===== src/rtl/multiplier_pkg.sv =====
// rtl/multiplier_pkg.sv - shared constants and state encoding for the shift-add multiplier
package multiplier_pkg;

  // Default operand/result width and the matching bit-counter width
  localparam int WIDTH = 10;
  localparam int CNT_W = $clog2(WIDTH);

  typedef enum logic [1:0] {
    IDLE      = 2'd0,
    CALC      = 2'd1,
    DONE      = 2'd2,
    ZERO_DONE = 2'd3
  } state_e;

endpackage


===== src/rtl/multiplier_datapath.sv =====
// rtl/multiplier_datapath.sv - operand, accumulator, counter and result registers for shift-add multiply
module multiplier_datapath #(
  parameter int WIDTH = multiplier_pkg::WIDTH
) (
  input  logic             CLK,
  input  logic             RST,
  input  logic             sclr_i,
  input  logic             load_i,
  input  logic             step_i,
  input  logic [WIDTH-1:0] ain_i,
  input  logic [WIDTH-1:0] bin_i,
  output logic             ops_zero_o,
  output logic             cnt_zero_o,
  output logic [WIDTH-1:0] pout_o,
  output logic             ovf_o,
  output logic             zro_o
);

  localparam int CW = (WIDTH > 1) ? $clog2(WIDTH) : 1;

  logic [WIDTH-1:0]   mcand_q;
  logic [WIDTH-1:0]   mplier_q;
  logic [WIDTH-1:0]   mplier_d;
  logic [2*WIDTH-1:0] acc_q;
  logic [2*WIDTH-1:0] acc_d;
  logic [WIDTH:0]     sum;
  logic [CW-1:0]      cnt_q;
  logic [WIDTH-1:0]   pout_q;
  logic               ovf_q;
  logic               zro_q;

  // One shift-add step: conditional add into the upper half (with carry), then shift right
  always_comb begin
    sum      = {1'b0, acc_q[2*WIDTH-1:WIDTH]}
             + (mplier_q[0] ? {1'b0, mcand_q} : {(WIDTH+1){1'b0}});
    acc_d    = {sum, acc_q[WIDTH-1:1]};
    mplier_d = {acc_q[0], mplier_q[WIDTH-1:1]};
  end

  assign ops_zero_o = (ain_i == '0) || (bin_i == '0);
  assign cnt_zero_o = (cnt_q == '0);
  assign pout_o     = pout_q;
  assign ovf_o      = ovf_q;
  assign zro_o      = zro_q;

  // Capture operands on load, iterate on step; results latch on the final step and hold afterwards
  always_ff @(posedge CLK or posedge RST) begin
    if (RST) begin
      mcand_q  <= '0;
      mplier_q <= '0;
      acc_q    <= '0;
      cnt_q    <= '0;
      pout_q   <= '0;
      ovf_q    <= 1'b0;
      zro_q    <= 1'b0;
    end else if (sclr_i) begin
      mcand_q  <= '0;
      mplier_q <= '0;
      acc_q    <= '0;
      cnt_q    <= '0;
      pout_q   <= '0;
      ovf_q    <= 1'b0;
      zro_q    <= 1'b0;
    end else if (load_i) begin
      mcand_q  <= ain_i;
      mplier_q <= bin_i;
      acc_q    <= '0;
      cnt_q    <= CW'(WIDTH - 1);
      pout_q   <= '0;
      ovf_q    <= 1'b0;
      zro_q    <= ops_zero_o;
    end else if (step_i) begin
      acc_q    <= acc_d;
      mplier_q <= mplier_d;
      if (!cnt_zero_o) begin
        cnt_q <= cnt_q - 1'b1;
      end else begin
        pout_q <= acc_d[WIDTH-1:0];
        ovf_q  <= |acc_d[2*WIDTH-1:WIDTH];
      end
    end
  end

endmodule


===== src/rtl/multiplier.sv =====
// rtl/multiplier.sv - sequential unsigned multiplier, FSM control around the shift-add datapath
module multiplier #(
  parameter int WIDTH = multiplier_pkg::WIDTH
) (
  input  logic             CLK,
  input  logic             RST,
  input  logic             SCLR,
  input  logic [WIDTH-1:0] AIN,
  input  logic [WIDTH-1:0] BIN,
  input  logic             START,
  output logic [WIDTH-1:0] POUT,
  output logic             OVF,
  output logic             ZRO,
  output logic             BUSY,
  output logic             VALID
);

  import multiplier_pkg::*;

  state_e state_q;
  state_e state_d;
  logic   load;
  logic   step;
  logic   ops_zero;
  logic   cnt_zero;

  // State register
  always_ff @(posedge CLK or posedge RST) begin
    if (RST) begin
      state_q <= IDLE;
    end else begin
      state_q <= state_d;
    end
  end

  // Next state and datapath strobes; synchronous clear overrides any request
  always_comb begin
    state_d = state_q;
    load    = 1'b0;
    step    = 1'b0;
    case (state_q)
      IDLE: begin
        if (START) begin
          load    = 1'b1;
          state_d = ops_zero ? ZERO_DONE : CALC;
        end
      end
      CALC: begin
        step = 1'b1;
        if (cnt_zero) begin
          state_d = DONE;
        end
      end
      DONE:      state_d = IDLE;
      ZERO_DONE: state_d = IDLE;
      default:   state_d = IDLE;
    endcase
    if (SCLR) begin
      state_d = IDLE;
      load    = 1'b0;
      step    = 1'b0;
    end
  end

  assign BUSY  = (state_q != IDLE);
  assign VALID = (state_q == DONE) || (state_q == ZERO_DONE);

  multiplier_datapath #(
    .WIDTH (WIDTH)
  ) u_datapath (
    .CLK        (CLK),
    .RST        (RST),
    .sclr_i     (SCLR),
    .load_i     (load),
    .step_i     (step),
    .ain_i      (AIN),
    .bin_i      (BIN),
    .ops_zero_o (ops_zero),
    .cnt_zero_o (cnt_zero),
    .pout_o     (POUT),
    .ovf_o      (OVF),
    .zro_o      (ZRO)
  );

endmodule


===== config.mk =====
export PLATFORM = ihp-sg13g2
export DESIGN_NAME = multiplier
export DESIGN_NICKNAME = d
export VERILOG_FILES = /design/src/rtl/multiplier_pkg.sv /design/src/rtl/multiplier_datapath.sv /design/src/rtl/multiplier.sv
export SDC_FILE = /design/constraint.sdc
export NUM_CORES = 1
export LEC_CHECK = 0
export ABC_AREA = 0
export BUFFER_PORTS_ARGS = -buffer_cell sg13g2_buf_2
export CAP_MARGIN = 10
export CORE_ASPECT_RATIO = 1.4
export CORE_MARGIN = 18
export CORE_UTILIZATION = 60
export CTS_BUF_LIST = sg13g2_buf_8
export DETAILED_ROUTE_END_ITERATION = 10
export PLACE_DENSITY_LB_ADDON = 0.25
export SYNTH_ARGS = -nofsm -noshare
export SYNTH_HDL_FRONTEND = slang
export SYNTH_SLANG_ARGS = --single-unit

===== constraint.sdc =====
create_clock -name CLK -period 2.6 [get_ports CLK]
set_input_delay 0.13 -clock CLK [delete_from_list [all_inputs] [get_ports CLK]]
set_output_delay 0.13 -clock CLK [all_outputs]
set_load 0.02 [all_outputs]

===== ihp-sg13g2_excerpts/config.mk =====
# Some lines of ihp-sg13g2/config.mk
# A value set with ?= is a default, which the design's own settings replace.
export DONT_USE_CELLS += \
sg13g2_lgcp_1 \
sg13g2_sighold \
sg13g2_slgcp_1 \
sg13g2_dfrbp_2
export CORE_MARGIN ?= 17.5
export PLACE_DENSITY ?= 0.65
export MIN_ROUTING_LAYER    ?= Metal2
export MAX_ROUTING_LAYER    ?= Metal5

===== ihp-sg13g2_excerpts/tech.lef =====
# Some lines of ihp-sg13g2/lef/sg13g2_tech.lef
LAYER Metal2
  TYPE ROUTING ;
  DIRECTION VERTICAL ;
  PITCH 0.48 ;
  WIDTH 0.20 ;
END Metal2
LAYER Metal3
  TYPE ROUTING ;
  DIRECTION HORIZONTAL ;
  PITCH 0.42 ;
  WIDTH 0.20 ;
END Metal3
LAYER Metal4
  TYPE ROUTING ;
  DIRECTION VERTICAL ;
  PITCH 0.48 ;
  WIDTH 0.20 ;
END Metal4
LAYER Metal5
  TYPE ROUTING ;
  DIRECTION HORIZONTAL ;
  PITCH 0.42 ;
  WIDTH 0.20 ;
END Metal5
# Some lines of ihp-sg13g2/lef/sg13g2_stdcell.lef
SITE CoreSite
  CLASS CORE ;
  SIZE 0.48 BY 3.78 ;
END CoreSite

===== ihp-sg13g2_excerpts/setRC.tcl =====
# Some lines of ihp-sg13g2/setRC.tcl
# kohm/um and pF/um, for estimates until the routed wires are extracted.
set_layer_rc -layer Metal2 -resistance 2.53519E-03 -capacitance 1.69121E-04
set_layer_rc -layer Metal3 -resistance 1.54329E-03 -capacitance 1.82832E-04
set_layer_rc -layer Metal4 -resistance 6.31424E-04 -capacitance 1.66454E-04
set_layer_rc -layer Metal5 -resistance 6.84051E-04 -capacitance 8.57431E-05
set_wire_rc -signal -resistance 2.07259E-03 -capacitance 1.73072E-04
set_wire_rc -clock -resistance 2.48603E-03 -capacitance 1.44812E-04

===== ihp-sg13g2_excerpts/cells.lib =====
/* Excerpt of the cell library that the flow read, with its values unchanged. Cells: for some kinds
   of gate, the type with the most total area after synthesis of run 1. It also covers part of the
   worst setup path after layout of run 1. Delay tables are given for some arcs of that path, cut to
   the rows and columns near its slews and loads. Of an arc's conditions, only those that set its
   delay on the path are kept. Everything else is left out. */
/* ihp-sg13g2/lib/sg13g2_stdcell_typ_1p20V_25C.lib */
library (sg13g2_stdcell_typ_1p20V_25C) {
  delay_model : table_lookup;
  capacitive_load_unit (1,pf);
  leakage_power_unit : "1pW";
  time_unit : "1ns";
  voltage_unit : "1V";
  nom_temperature : 25;
  nom_voltage : 1.2;
  operating_conditions (sg13g2_stdcell_typ_1p20V_25C) {
    process : 1;
    temperature : 25;
    voltage : 1.2;
  }
  lu_table_template (TIMING_DELAY_7x7ds1) {
    variable_1 : input_net_transition;
    variable_2 : total_output_net_capacitance;
  }
  cell (sg13g2_a21oi_1) {
    area : 9.072;
    cell_leakage_power : 114.477;
    pin (Y) {
      direction : "output";
      function : "!((A1*A2)+B1)";
    }
    pin (A1) {
      direction : "input";
      capacitance : 0.00301392;
      rise_capacitance : 0.00298592;
      fall_capacitance : 0.00304192;
    }
    pin (A2) {
      direction : "input";
      capacitance : 0.00304949;
      rise_capacitance : 0.00309582;
      fall_capacitance : 0.00300316;
    }
    pin (B1) {
      direction : "input";
      capacitance : 0.00287829;
      rise_capacitance : 0.0029488;
      fall_capacitance : 0.00280779;
    }
  }
  cell (sg13g2_a21oi_2) {
    area : 14.5152;
    pin (Y) {
      direction : "output";
      function : "!((A1*A2)+B1)";
      timing () {
        related_pin : "A1";
        timing_sense : negative_unate;
        timing_type : combinational;
        cell_fall (TIMING_DELAY_7x7ds1) {
          index_1 ("0.174, 0.3294, 0.6408");
          index_2 ("0.001, 0.0468");
          values ( \
            "0.0806653, 0.212489", \
            "0.103948, 0.270867", \
            "0.136403, 0.357858" \
          );
        }
      }
    }
    pin (A1) {
      direction : "input";
      capacitance : 0.00581304;
      rise_capacitance : 0.00575811;
      fall_capacitance : 0.00586796;
    }
    pin (A2) {
      direction : "input";
      capacitance : 0.00608028;
      rise_capacitance : 0.00617136;
      fall_capacitance : 0.0059892;
    }
    pin (B1) {
      direction : "input";
      capacitance : 0.00564011;
      rise_capacitance : 0.00578165;
      fall_capacitance : 0.00549856;
    }
  }
  cell (sg13g2_dfrbpq_1) {
    area : 48.9888;
    cell_leakage_power : 510.516;
    pin (Q) {
      direction : "output";
      function : "IQ";
      timing () {
        related_pin : "CLK";
        timing_sense : non_unate;
        timing_type : rising_edge;
        cell_fall (TIMING_DELAY_7x7ds1) {
          index_1 ("0.0186, 0.0966, 0.174");
          index_2 ("0.0234, 0.039");
          values ( \
            "0.209118, 0.243731", \
            "0.246853, 0.281603", \
            "0.272107, 0.306819" \
          );
        }
      }
    }
    pin (CLK) {
      direction : "input";
      capacitance : 0.00276968;
      rise_capacitance : 0.00296935;
      fall_capacitance : 0.00253673;
    }
    pin (D) {
      direction : "input";
      capacitance : 0.00141962;
      rise_capacitance : 0.00140953;
      fall_capacitance : 0.00142972;
    }
    pin (RESET_B) {
      direction : "input";
      capacitance : 0.00508666;
      rise_capacitance : 0.00509659;
      fall_capacitance : 0.00507838;
    }
    ff (IQ,IQN) {
      clear : "RESET_B'";
      clocked_on : "CLK";
      next_state : "D";
    }
  }
  cell (sg13g2_mux2_1) {
    area : 18.144;
    pin (X) {
      direction : "output";
      function : "(!S*A0)+(S*A1)";
      timing () {
        related_pin : "S";
        timing_sense : negative_unate;
        timing_type : combinational;
        when : "(A0 * !A1)";
        cell_fall (TIMING_DELAY_7x7ds1) {
          index_1 ("0.174, 0.3294, 0.6408");
          index_2 ("0.001, 0.0234");
          values ( \
            "0.193266, 0.259153", \
            "0.223782, 0.289763", \
            "0.268417, 0.334422" \
          );
        }
      }
    }
    pin (A0) {
      direction : "input";
      capacitance : 0.00278055;
      rise_capacitance : 0.00282301;
      fall_capacitance : 0.00273808;
    }
    pin (A1) {
      direction : "input";
      capacitance : 0.00288461;
      rise_capacitance : 0.0029269;
      fall_capacitance : 0.00284232;
    }
    pin (S) {
      direction : "input";
      capacitance : 0.00505031;
      rise_capacitance : 0.00509659;
      fall_capacitance : 0.00500403;
    }
  }
  cell (sg13g2_nand2_1) {
    area : 7.2576;
    cell_leakage_power : 81.2456;
    pin (Y) {
      direction : "output";
      function : "!(A*B)";
    }
    pin (A) {
      direction : "input";
      capacitance : 0.00288593;
      rise_capacitance : 0.00292764;
      fall_capacitance : 0.00284422;
    }
    pin (B) {
      direction : "input";
      capacitance : 0.00297812;
      rise_capacitance : 0.00309603;
      fall_capacitance : 0.0028602;
    }
  }
  cell (sg13g2_or2_1) {
    area : 9.072;
    pin (X) {
      direction : "output";
      function : "(A+B)";
      timing () {
        related_pin : "B";
        timing_sense : positive_unate;
        timing_type : combinational;
        cell_fall (TIMING_DELAY_7x7ds1) {
          index_1 ("0.0966, 0.174, 0.3294");
          index_2 ("0.001, 0.0234");
          values ( \
            "0.117977, 0.183621", \
            "0.140645, 0.207804", \
            "0.173712, 0.24389" \
          );
        }
      }
    }
    pin (A) {
      direction : "input";
      capacitance : 0.00246875;
      rise_capacitance : 0.0024593;
      fall_capacitance : 0.00247819;
    }
    pin (B) {
      direction : "input";
      capacitance : 0.00229712;
      rise_capacitance : 0.00234896;
      fall_capacitance : 0.00224527;
    }
  }
  cell (sg13g2_xnor2_1) {
    area : 14.5152;
    cell_leakage_power : 194.767;
    pin (Y) {
      direction : "output";
      function : "!(A^B)";
    }
    pin (A) {
      direction : "input";
      capacitance : 0.00562179;
      rise_capacitance : 0.00565498;
      fall_capacitance : 0.0055886;
    }
    pin (B) {
      direction : "input";
      capacitance : 0.00508831;
      rise_capacitance : 0.00510961;
      fall_capacitance : 0.00506701;
    }
  }
}

[The excerpt's cells in the synthesized netlist of run 1]
Cells by type
  dfrbpq_1: count 58, area 2841.4 um^2
  nand2_1: count 70, area 508.0 um^2
  a21oi_1: count 35, area 317.5 um^2
  xnor2_1: count 18, area 261.3 um^2
  mux2_1: count 12, area 217.7 um^2
  or2_1: count 5, area 45.4 um^2
  a21oi_2: count 1, area 14.5 um^2
  other types (20): count 188, area 1706.7 um^2
  total: count 387, area 5912.5 um^2

[Slew, load and delay along the final worst setup path of run 1]
Extracted parasitics: loads include the wires, and delays are computed at the effective capacitance, not at the whole load.
Launch
  path kind: register to register
  launch clock arrival: 0.2204 ns
Arcs
  dfrbpq_1: timing arc CLK -> Q, edges rise -> fall, input wire delay 0.0000 ns, input slew 0.0256 ns, fanout 5, load capacitance 0.0251 pF, cell delay 0.2160 ns
  buf_1: timing arc A -> X, edges fall -> fall, input wire delay 0.0005 ns, input slew 0.0829 ns, fanout 8, load capacitance 0.0310 pF, cell delay 0.1528 ns
  or2_1: timing arc B -> X, edges fall -> fall, input wire delay 0.0003 ns, input slew 0.1018 ns, fanout 2, load capacitance 0.0079 pF, cell delay 0.1397 ns
  a221oi_1: timing arc B2 -> Y, edges fall -> rise, input wire delay 0.0000 ns, input slew 0.0419 ns, fanout 2, load capacitance 0.0114 pF, cell delay 0.2091 ns
  a21oi_2: timing arc A1 -> Y, edges rise -> fall, input wire delay 0.0001 ns, input slew 0.2031 ns, fanout 2, load capacitance 0.0105 pF, cell delay 0.1136 ns
  a221oi_1: timing arc B2 -> Y, edges fall -> rise, input wire delay 0.0001 ns, input slew 0.0775 ns, fanout 4, load capacitance 0.0180 pF, cell delay 0.2814 ns
  mux2_1: timing arc S -> X, edges rise -> fall, input wire delay 0.0001 ns, input slew 0.2905 ns, fanout 1, load capacitance 0.0056 pF, cell delay 0.2296 ns
  xnor2_1: timing arc B -> Y, edges fall -> fall, input wire delay 0.0000 ns, input slew 0.0424 ns, fanout 2, load capacitance 0.0066 pF, cell delay 0.1045 ns
  nor4_1: timing arc A -> Y, edges fall -> rise, input wire delay 0.0000 ns, input slew 0.0656 ns, fanout 1, load capacitance 0.0046 pF, cell delay 0.1745 ns
  a21oi_1: timing arc A2 -> Y, edges rise -> fall, input wire delay 0.0000 ns, input slew 0.1438 ns, fanout 1, load capacitance 0.0021 pF, cell delay 0.0896 ns
End of the path
  arrival time: 1.9323 ns
  data required time: 2.6986 ns
  setup slack: 0.7662 ns

==> results of run 1 <==
through the flow:
step | std cells | worst slack [ns] | power (mW) | hold slack [ns]
3_3_place_gp | 439 | 0.844 | 1.55 | 0.285
2_1_floorplan | 387 | 1.01 | 1.49 | 0.226
3_5_place_dp | 439 | 0.794 | 1.56 | 0.291
6_report | 462 | 0.766 | 2.29 | 0.0720
4_1_cts | 462 | 0.775 | 2.30 | 0.0633
5_1_grt | 462 | 0.635 | 2.38 | 0.0541
report_power, final:
group	internal (mW)	total (mW)	switching, mW
registers	1.28	1.31	0.0312
logic	0.0969	0.244	0.147
clock network	0.481	0.738	0.257
Yosys cell counts:
cell and instances:
buf_2 1, and3_1 1, inv_1 18, a221oi_1 5
buf_1 22, a21oi_2 1, a22oi_1 16, nor4_1 10
o21ai_1 19, nor2_1 25, buf_8 1, or3_1 5
xnor2_1 18, or2_1 5, a21o_1 5, xor2_1 1
nand4_1 4, and2_1 6, nand2b_1 12, mux2_1 12
nor2b_1 7, a21oi_1 35, or4_1 2, nand3_1 17
dfrbpq_1 58, nand2_1 70, nor3_1 11
cell usage in the layout, fill, tap and decap left out, types with 6 or more instances in the layout:
cell       n
nand2_1   70
nand2b_1  12
inv_1     24
buf_1     39
a22oi_1   16
and2_1     6
mux2_1    12
nor2b_1    7
buf_2     37
nor2_1    25
o21ai_1   19
nand3_1   17
dfrbpq_1  58
a21oi_1   35
nor4_1    10
nor3_1    11
xnor2_1   18
buf_8     17
worst max-delay path: cells and delay by family, from the launching register on:
family / cells / cell delay [ns]
AOI/OAI and AO/OA: 4 / 0.69
xor gates and xnor gates: 1 / 0.10
buffers and inverters: 1 / 0.15
DFF: 1 / 0.22
muxes: 1 / 0.23
and+or+nand+nor: 2 / 0.31
routing by layer:
layer,vias to the layer above,GRT usage [%]
Metal1,1526,-
Metal3,70,12.2
Metal4,2,0.0753
Metal5,-,0
Metal2,1293,21.7
sequential cells by signal, summed over array words and instances, names as in the netlist:
name and flops:
u_datapath.acc_q 20, state_q 2, u_datapath.pout_o 10, u_datapath.mplier_q 10, u_datapath.zro_o 1, u_datapath.cnt_q 4, u_datapath.ovf_o 1, u_datapath.mcand_q 10
worst paths after layout:
kind / start / to / slack [ns] / cells after the start
setup / recovery: u_datapath.acc_q[13] / u_datapath.ovf_o / 0.77 / 9
min in group asynchronous: RST / state_q[0] / 0.26 / 2
setup reg to reg: u_datapath.acc_q[13] / u_datapath.ovf_o / 0.77 / 9
hold reg to reg: u_datapath.pout_o[1] / u_datapath.pout_o[1] / 0.30 / 2
hold / removal: AIN[4] / u_datapath.mcand_q[4] / 0.07 / 3
max in group asynchronous: RST / u_datapath.acc_q[15] / 1.64 / 5
final cells by class:
| cell class | instances | share of cell area (%) |
|---|---|---|
| Inverter | 18 | 1.45 |
| Sequential cell | 58 | 42.0 |
| Multi-Input combinational cell | 287 | 41.1 |
| Clock buffer | 17 | 5.92 |
| Timing Repair Buffer | 76 | 9.13 |
| Clock inverter | 6 | 0.482 |
kinds of logic (layout without fill, tap and decap cells):
kind of cell	Yosys count	in the layout	share of synthesized area, %
AO/OA/AOI/OAI	81	81	13.8
XOR/XNOR	19	19	4.66
buffers and inverters	42	117	4.91
flip-flops	58	58	48.1
multiplexers	12	12	3.68
AND/OR/NAND/NOR	175	175	24.9
==> impl_metrics.toml, run 1 <==
[outcome]
violations = "fanout limit"
status = "complete, but fails checks"

[worst_setup_path]
arrival_ns = 1.93
cp_slowest_cell = "a221oi_1"
path_cells = "buf_1 -> or2_1 -> a221oi_1 -> a21oi_2 -> a221oi_1 -> mux2_1 -> xnor2_1 -> nor4_1 -> a21oi_1"
worstPathRequired_ns = 2.70
cpPeakStageDelay_ns = 0.28
cp-start-kind = "flop"
cpMostUsedCell = "a221oi_1"
cp_max_fo = 8
crit_type = "reg -> reg"
cp-end-kind = "flop"

[timing]
tightest_slew_ns = 0.490
tns_ns = 0
relSlewSlack_pct = 80.5
finalSetupViolCount = 0
drv_fanout = 1
fmax_mhz = 545
finalHoldViolations = 0
maxSlewViolCount = 0
rsz0062_at_grt = "false"
skew_ns = 0.00292
post-route-period-util_pct = 70.5
period_needed_ns = 1.83

[hold_path]
hold_class = "in -> reg"

[clocking]
post_cts_resized = 0
postCtsSetupBuffers = 0
clkTransAtPathRegs_ns = 0.03
cts_made_buffers = 17
ctsHoldBuffers = 0
clkSinkCount = 58
cts_buffer_depth = 2
htree_levels = 4
clk_latency_ns = 0.22
root_buffer = "buf_8"
cts_tree = "built"

[drt]
wl_metal4_um = 298
drt_first_pass_iters = 5
vias_per_cell = 6.26
vias = 2891
route.metal3.wl_um = 4210
drt-initial-drc-count = 180
drtAntennaViolNets = 0
wl_per_cell_um = 22.3
highest_layer = "Metal5"
wl_metal2_um = 5800
drt-total-wl_um = 10300
drc = 0

[floorplan]
rows = 30
die_h_um = 153
initial_utilization_pct = 62.4
io_pins = 38
tap_cells = 0
core-area_um2 = 9470
dieArea_um2 = 18400
die_width_um = 120

[logic_synthesis]
avgSynthCellArea_um2 = 15.3
ys_seq_area_share_pct = 48.1
yosysTopAreaCell = "dfrbpq_1"
ys_seq_elements = 58
ys.warnings.count = 1
synth_top_area_share_pct = 48.1
synth_area_um2 = 5910
syn_inst = 387
yosysUniqueCellTypes = 27
syn-num-nets = 411
synthTopCellsByArea = "dfrbpq_1 48%, nand2_1 8.6%, a21oi_1 5.4%"

[power]
vdd_ir_drop_max_v = 0.00413
leakage_nw = 202
cellPowerDensity_nw_per_um2 = 338

[flow_run]
drv_cap = 0

[cells_and_area]
nFillCells = 458
final_core_util_pct = 71.5
final_area_um2 = 6770
fin_nets = 482
multi_input_area_um2 = 2780
seqCellArea_um2 = 2840
synthToLayoutAreaGrowth_pct = 14.5
drive_above_1_share_pct = 11.9
antenna_cells = 0

[grt]
grt_util_all_layers_pct = 8.25
grt_max_degree = 17
grt_overflow = 0
antenna_found_initial = 0
grt_pass1_wl_um = 17200
grt_pass1_vias = 2870

[placed_design]
dpl-instance-area_um2 = 6340
gp_congestion = 0.500
place_hpwl_um = 7840
port_buffers = 37
Note: power is estimated with default switching activity, not from simulation.
==> inputs of run 2 (changes only) <==
- clock period: 2.6 -> 1.9 ns (I/O delays scaled with it)
==> impl_metrics.toml, run 2 (same netlist as run 1, synthesis figures left out) <==
[cells_and_area]
largest_register_ffs = 20
top_register = "u_datapath.acc_q"
seqCellArea_um2 = 2840
antenna_cells = 0
multi_input_area_um2 = 2780
synthToLayoutAreaGrowth_pct = 14.9
final_core_util_pct = 71.7
most-common-layout-cells = "70 x nand2_1, 58 x dfrbpq_1, 42 x buf_1"
nFillCells = 459
drive_above_1_share_pct = 11.8
final_common_cell = "nand2_1"
fin_nets = 485

[hold_path]
hold_class = "in -> reg"
min_to = "u_datapath.mcand_q[0]"
min_from = "AIN[0]"
whs_path_depth = 3

[timing]
relSlewSlack_pct = 89.2
finalSetupViolCount = 0
tns_ns = 0
fmax_mhz = 609
skew_ns = 0.00479
drv_fanout = 1
rsz0062_at_grt = "false"
tightest_slew_ns = 0.270
finalHoldViolations = 0
setup_ws_ns = 0.257
period_needed_ns = 1.64
maxSlewViolCount = 0
post-route-period-util_pct = 86.5

[power]
p_switching_uw = 582
cellPowerDensity_nw_per_um2 = 460
pwr-share-seq_pct = 57.4
intPower_mw = 2.54
vdd_ir_drop_max_v = 0.00688
comb_power_share_pct = 10.7
pwr-share-clk_pct = 31.9
swShare_pct = 18.6
leakage_nw = 201

[placed_design]
pre_cts_ws_ns = 0.262
port_buffers = 37
gp_congestion = 0.496
place_hpwl_um = 7920

[worst_setup_path]
reg2regPathDepth = 10
arrival_ns = 1.73
critical_path_depth = 10
worstPathRequired_ns = 1.99
crit_type = "reg -> reg"
cpPeakStageDelay_ns = 0.23
cp_max_fo = 7
path_cells = "buf_1 -> and2_1 -> a221oi_1 -> a21oi_2 -> a221oi_1 -> buf_1 -> nand2b_1 -> a21oi_1 -> mux2_1 -> a21oi_1"
r2r_end = "u_datapath.acc_q[17]"
cp-start-kind = "flop"
crit_family = "compound AO/OA/AOI/OAI gates"
reg2reg_slack_ns = 0.26
critPathBufInv = 2
cp-end-kind = "flop"
r2r_start = "u_datapath.acc_q[13]"
cp_slowest_cell = "dfrbpq_1"

[grt]
grt_pass1_wl_um = 17100
grt_util_all_layers_pct = 8.25
grt_max_degree = 17
antenna_found_initial = 0
grt_pass1_vias = 2849
grt_overflow = 0

[floorplan]
io_pins = 38
die_h_um = 153
initial_utilization_pct = 62.4
rows = 30
tap_cells = 0
die_width_um = 120
core-area_um2 = 9470
dieArea_um2 = 18400

[clocking]
htree_levels = 4
post_cts_resized = 0
cts_tree = "built"
ctsHoldBuffers = 0
cts_made_buffers = 17
postCtsSetupBuffers = 0
clkSinkCount = 58
root_buffer = "buf_8"
clkTransAtPathRegs_ns = 0.03
cts_buffer_depth = 2
clk_latency_ns = 0.22

[drt]
vias_per_cell = 6.09
drt-initial-drc-count = 178
drt-total-wl_um = 10100
drt_first_pass_iters = 4
drc = 0
wl_per_cell_um = 21.8
drtAntennaViolNets = 0
vias = 2830

[flow_run]
drv_cap = 0

[outcome]
violations = "fanout limit"
status = "complete, but fails checks"
## run 2: changes by cell type in the layout (fill, tap and decap cells not counted), sizes merged
cell	previous run	this run
buf	93	96
## run 2: worst max-delay path by stage
| stage | from | endpoint | slack [ns] |
|---|---|---|---|
| detailed placement | u_datapath.acc_q[13] | u_datapath.ovf_o | 0.26 |
| floorplan | u_datapath.mcand_q[3] | u_datapath.ovf_o | 0.31 |
| finish | u_datapath.acc_q[13] | u_datapath.acc_q[17] | 0.26 |
| global route | u_datapath.acc_q[13] | u_datapath.ovf_o | 0.11 |
| CTS | u_datapath.acc_q[13] | u_datapath.ovf_o | 0.25 |
| global placement | u_datapath.acc_q[13] | u_datapath.ovf_o | 0.32 |
## run 2: power groups by stage
stage / Clock (mW) / Combinational, mW / Sequential, mW
floorplan: 0 / 0.238 / 1.80
global placement: 0 / 0.325 / 1.80
detailed placement: 0 / 0.332 / 1.81
CTS: 1.02 / 0.334 / 1.79
global route: 1.07 / 0.373 / 1.80
finish: 0.997 / 0.334 / 1.80
## run 2: routing by layer
metal	wire, um	track usage, %	vias up
Metal2	5700	22.2	1247
Metal5	0	0	-
Metal1	-	-	1530
Metal4	356	0.201	0
Metal3	4080	11.7	53
## run 2: tightest hold or removal path: stages
cell and delay, ns:
buf_2 0.06, nand2_1 0.03, o21ai_1 0.04
## run 2: area by class of cell
cell class	count	share of cell area, %
inverter	18	1.44
sequential	58	41.8
clock buffer	17	5.90
clock inverter	6	0.481
timing repair buffer	79	9.43
multi-input combinational	287	40.9
## run 2: through the flow
step	instance area [um2]	total power [mW]	hold WS [ns]	cells
after floorplan	5910	2.04	0.191	387
after global placement	6360	2.13	0.264	442
after detailed placement	6360	2.14	0.266	442
after CTS	6790	3.15	0.0245	465
after global routing	6790	3.25	0.0194	465
final	6790	3.13	0.0447	465
==> inputs of run 3 (changes only) <==
- PLACE_DENSITY: default -> 0.91
- PLACE_DENSITY_LB_ADDON: 0.25 -> default
==> impl_metrics.toml, run 3 (same netlist as run 1, synthesis figures left out) <==
[clocking]
clkTransAtPathRegs_ns = 0.03
htree_levels = 4
cts_tree = "built"
cts_made_buffers = 17
ctsHoldBuffers = 0
post_cts_resized = 0
postCtsSetupBuffers = 0
cts_buffer_depth = 2
root_buffer = "buf_8"
clkSinkCount = 58
clk_latency_ns = 0.22

[drt]
drtAntennaViolNets = 0
drt-total-wl_um = 11300
drc = 0
wl_per_cell_um = 24.2
route.metal3.wl_um = 4040
vias_per_cell = 6.57
drt-initial-drc-count = 308
wl_metal2_um = 6440
drt_first_pass_iters = 4
vias = 3047
wl_metal4_um = 770

[grt]
grt_util_all_layers_pct = 8.81
antenna_found_initial = 0
metal3_usage_pct = 11.1
grt_overflow = 0
grt_pass1_vias = 2933
metal2_usage_pct = 25.2
grt_pass1_wl_um = 18300
metal4_usage_pct = 0.552
grt_busiest_layer = "Metal2"
grt_max_degree = 17

[outcome]
violations = "fanout limit"
status = "complete, but fails checks"

[placed_design]
port_buffers = 37
place_hpwl_um = 8520
pre_cts_ws_ns = 0.268
post-place-cells = 441
gp_congestion = 0.495

[timing]
finalSetupViolCount = 0
rsz0062_at_grt = "false"
tightest_slew_ns = 0.306
period_needed_ns = 1.70
fmax_mhz = 588
skew_ns = 0.00832
maxSlewViolCount = 0
drv_fanout = 1
finalHoldViolations = 0
relSlewSlack_pct = 87.8
tns_ns = 0
setup_ws_ns = 0.199
post-route-period-util_pct = 89.5

[worst_setup_path]
worstPathRequired_ns = 2.00
cpMostUsedCell = "a221oi_1"
startpoint = "u_datapath.acc_q[13]"
crit_type = "reg -> reg"
endpoint = "u_datapath.ovf_o"
cp-end-kind = "flop"
crit_family = "compound AO/OA/AOI/OAI gates"
reg2reg_slack_ns = 0.20
cpPeakStageDelay_ns = 0.24
arrival_ns = 1.80
reg2regPathDepth = 8
cp_slowest_cell = "dfrbpq_1"
r2r_end = "u_datapath.ovf_o"
path_cells = "or2_1 -> a221oi_1 -> a21oi_2 -> a221oi_1 -> mux2_1 -> xnor2_1 -> nor4_1 -> a21oi_1"
cp_max_fo = 8
critical_path_depth = 8
r2r_start = "u_datapath.acc_q[13]"
cp-start-kind = "flop"
critPathBufInv = 0

[floorplan]
die_width_um = 120
initial_utilization_pct = 62.4
io_pins = 38
tap_cells = 0
dieArea_um2 = 18400
core-area_um2 = 9470
die_h_um = 153
rows = 30

[flow_run]
drv_cap = 0

[power]
p_total_mw = 3.15
vdd_ir_drop_max_v = 0.00456
cellPowerDensity_nw_per_um2 = 464
leakage_nw = 203

[cells_and_area]
final_common_cell = "nand2_1"
most-common-layout-cells = "70 x nand2_1, 58 x dfrbpq_1, 41 x buf_1"
drive_above_1_share_pct = 11.9
final_cells = 464
fin_nets = 484
antenna_cells = 0
synthToLayoutAreaGrowth_pct = 14.8
largest_register_ffs = 20
top_register = "u_datapath.acc_q"

[hold_path]
hold_class = "in -> reg"
-- run 3: tightest hold or removal path: stages --
cell and delay, ns:
buf_2 0.06, nand2_1 0.03, o21ai_1 0.04
-- run 3: area by class of cell --
| class | instances | area [um2] |
|---|---|---|
| sequential | 58 | 2840 |
| multi-input combinational | 287 | 2780 |
| fill | 452 | 2680 |
| timing repair buffer | 78 | 633 |
| clock buffer | 17 | 401 |
| inverter | 18 | 98.0 |
| clock inverter | 6 | 32.7 |
-- run 3: through the flow --
| step | utilization [%] | hold WS, ns | instance area [um2] |
|---|---|---|---|
| 2_1_floorplan | - | 0.191 | 5910 |
| 3_3_place_gp | 67.1 | 0.262 | 6350 |
| 3_5_place_dp | 67.1 | 0.265 | 6350 |
| 4_1_cts | 71.7 | 0.0383 | 6790 |
| 5_1_grt | 71.7 | 0.0464 | 6790 |
| 6_report | 71.7 | 0.0476 | 6790 |
-- run 3: how the worst min path moves through the flow --
| stage | start | depth (start not counted) | slack, ns | to |
|---|---|---|---|---|
| final | AIN[4] | 3 | 0.05 | u_datapath.mcand_q[4] |
| after global routing | AIN[4] | 3 | 0.05 | u_datapath.mcand_q[4] |
| after CTS | AIN[4] | 3 | 0.04 | u_datapath.mcand_q[4] |
| after detailed placement | AIN[4] | 3 | 0.27 | u_datapath.mcand_q[4] |
| after global placement | AIN[5] | 3 | 0.26 | u_datapath.mcand_q[5] |
| after floorplan | AIN[0] | 2 | 0.19 | u_datapath.mcand_q[0] |
-- run 3: where the power goes --
group	switching (mW)	internal [mW]	total [mW]
Sequential	0.0449	1.75	1.80
Combinational	0.210	0.135	0.346
Clock	0.353	0.658	1.01
-- run 3: layer usage --
layer | share of wire [%] | up-vias
Metal1 | - | 1529
Metal2 | 57 | 1394
Metal3 | 36 | 124
Metal4 | 6.8 | 0
Metal5 | 0 | -
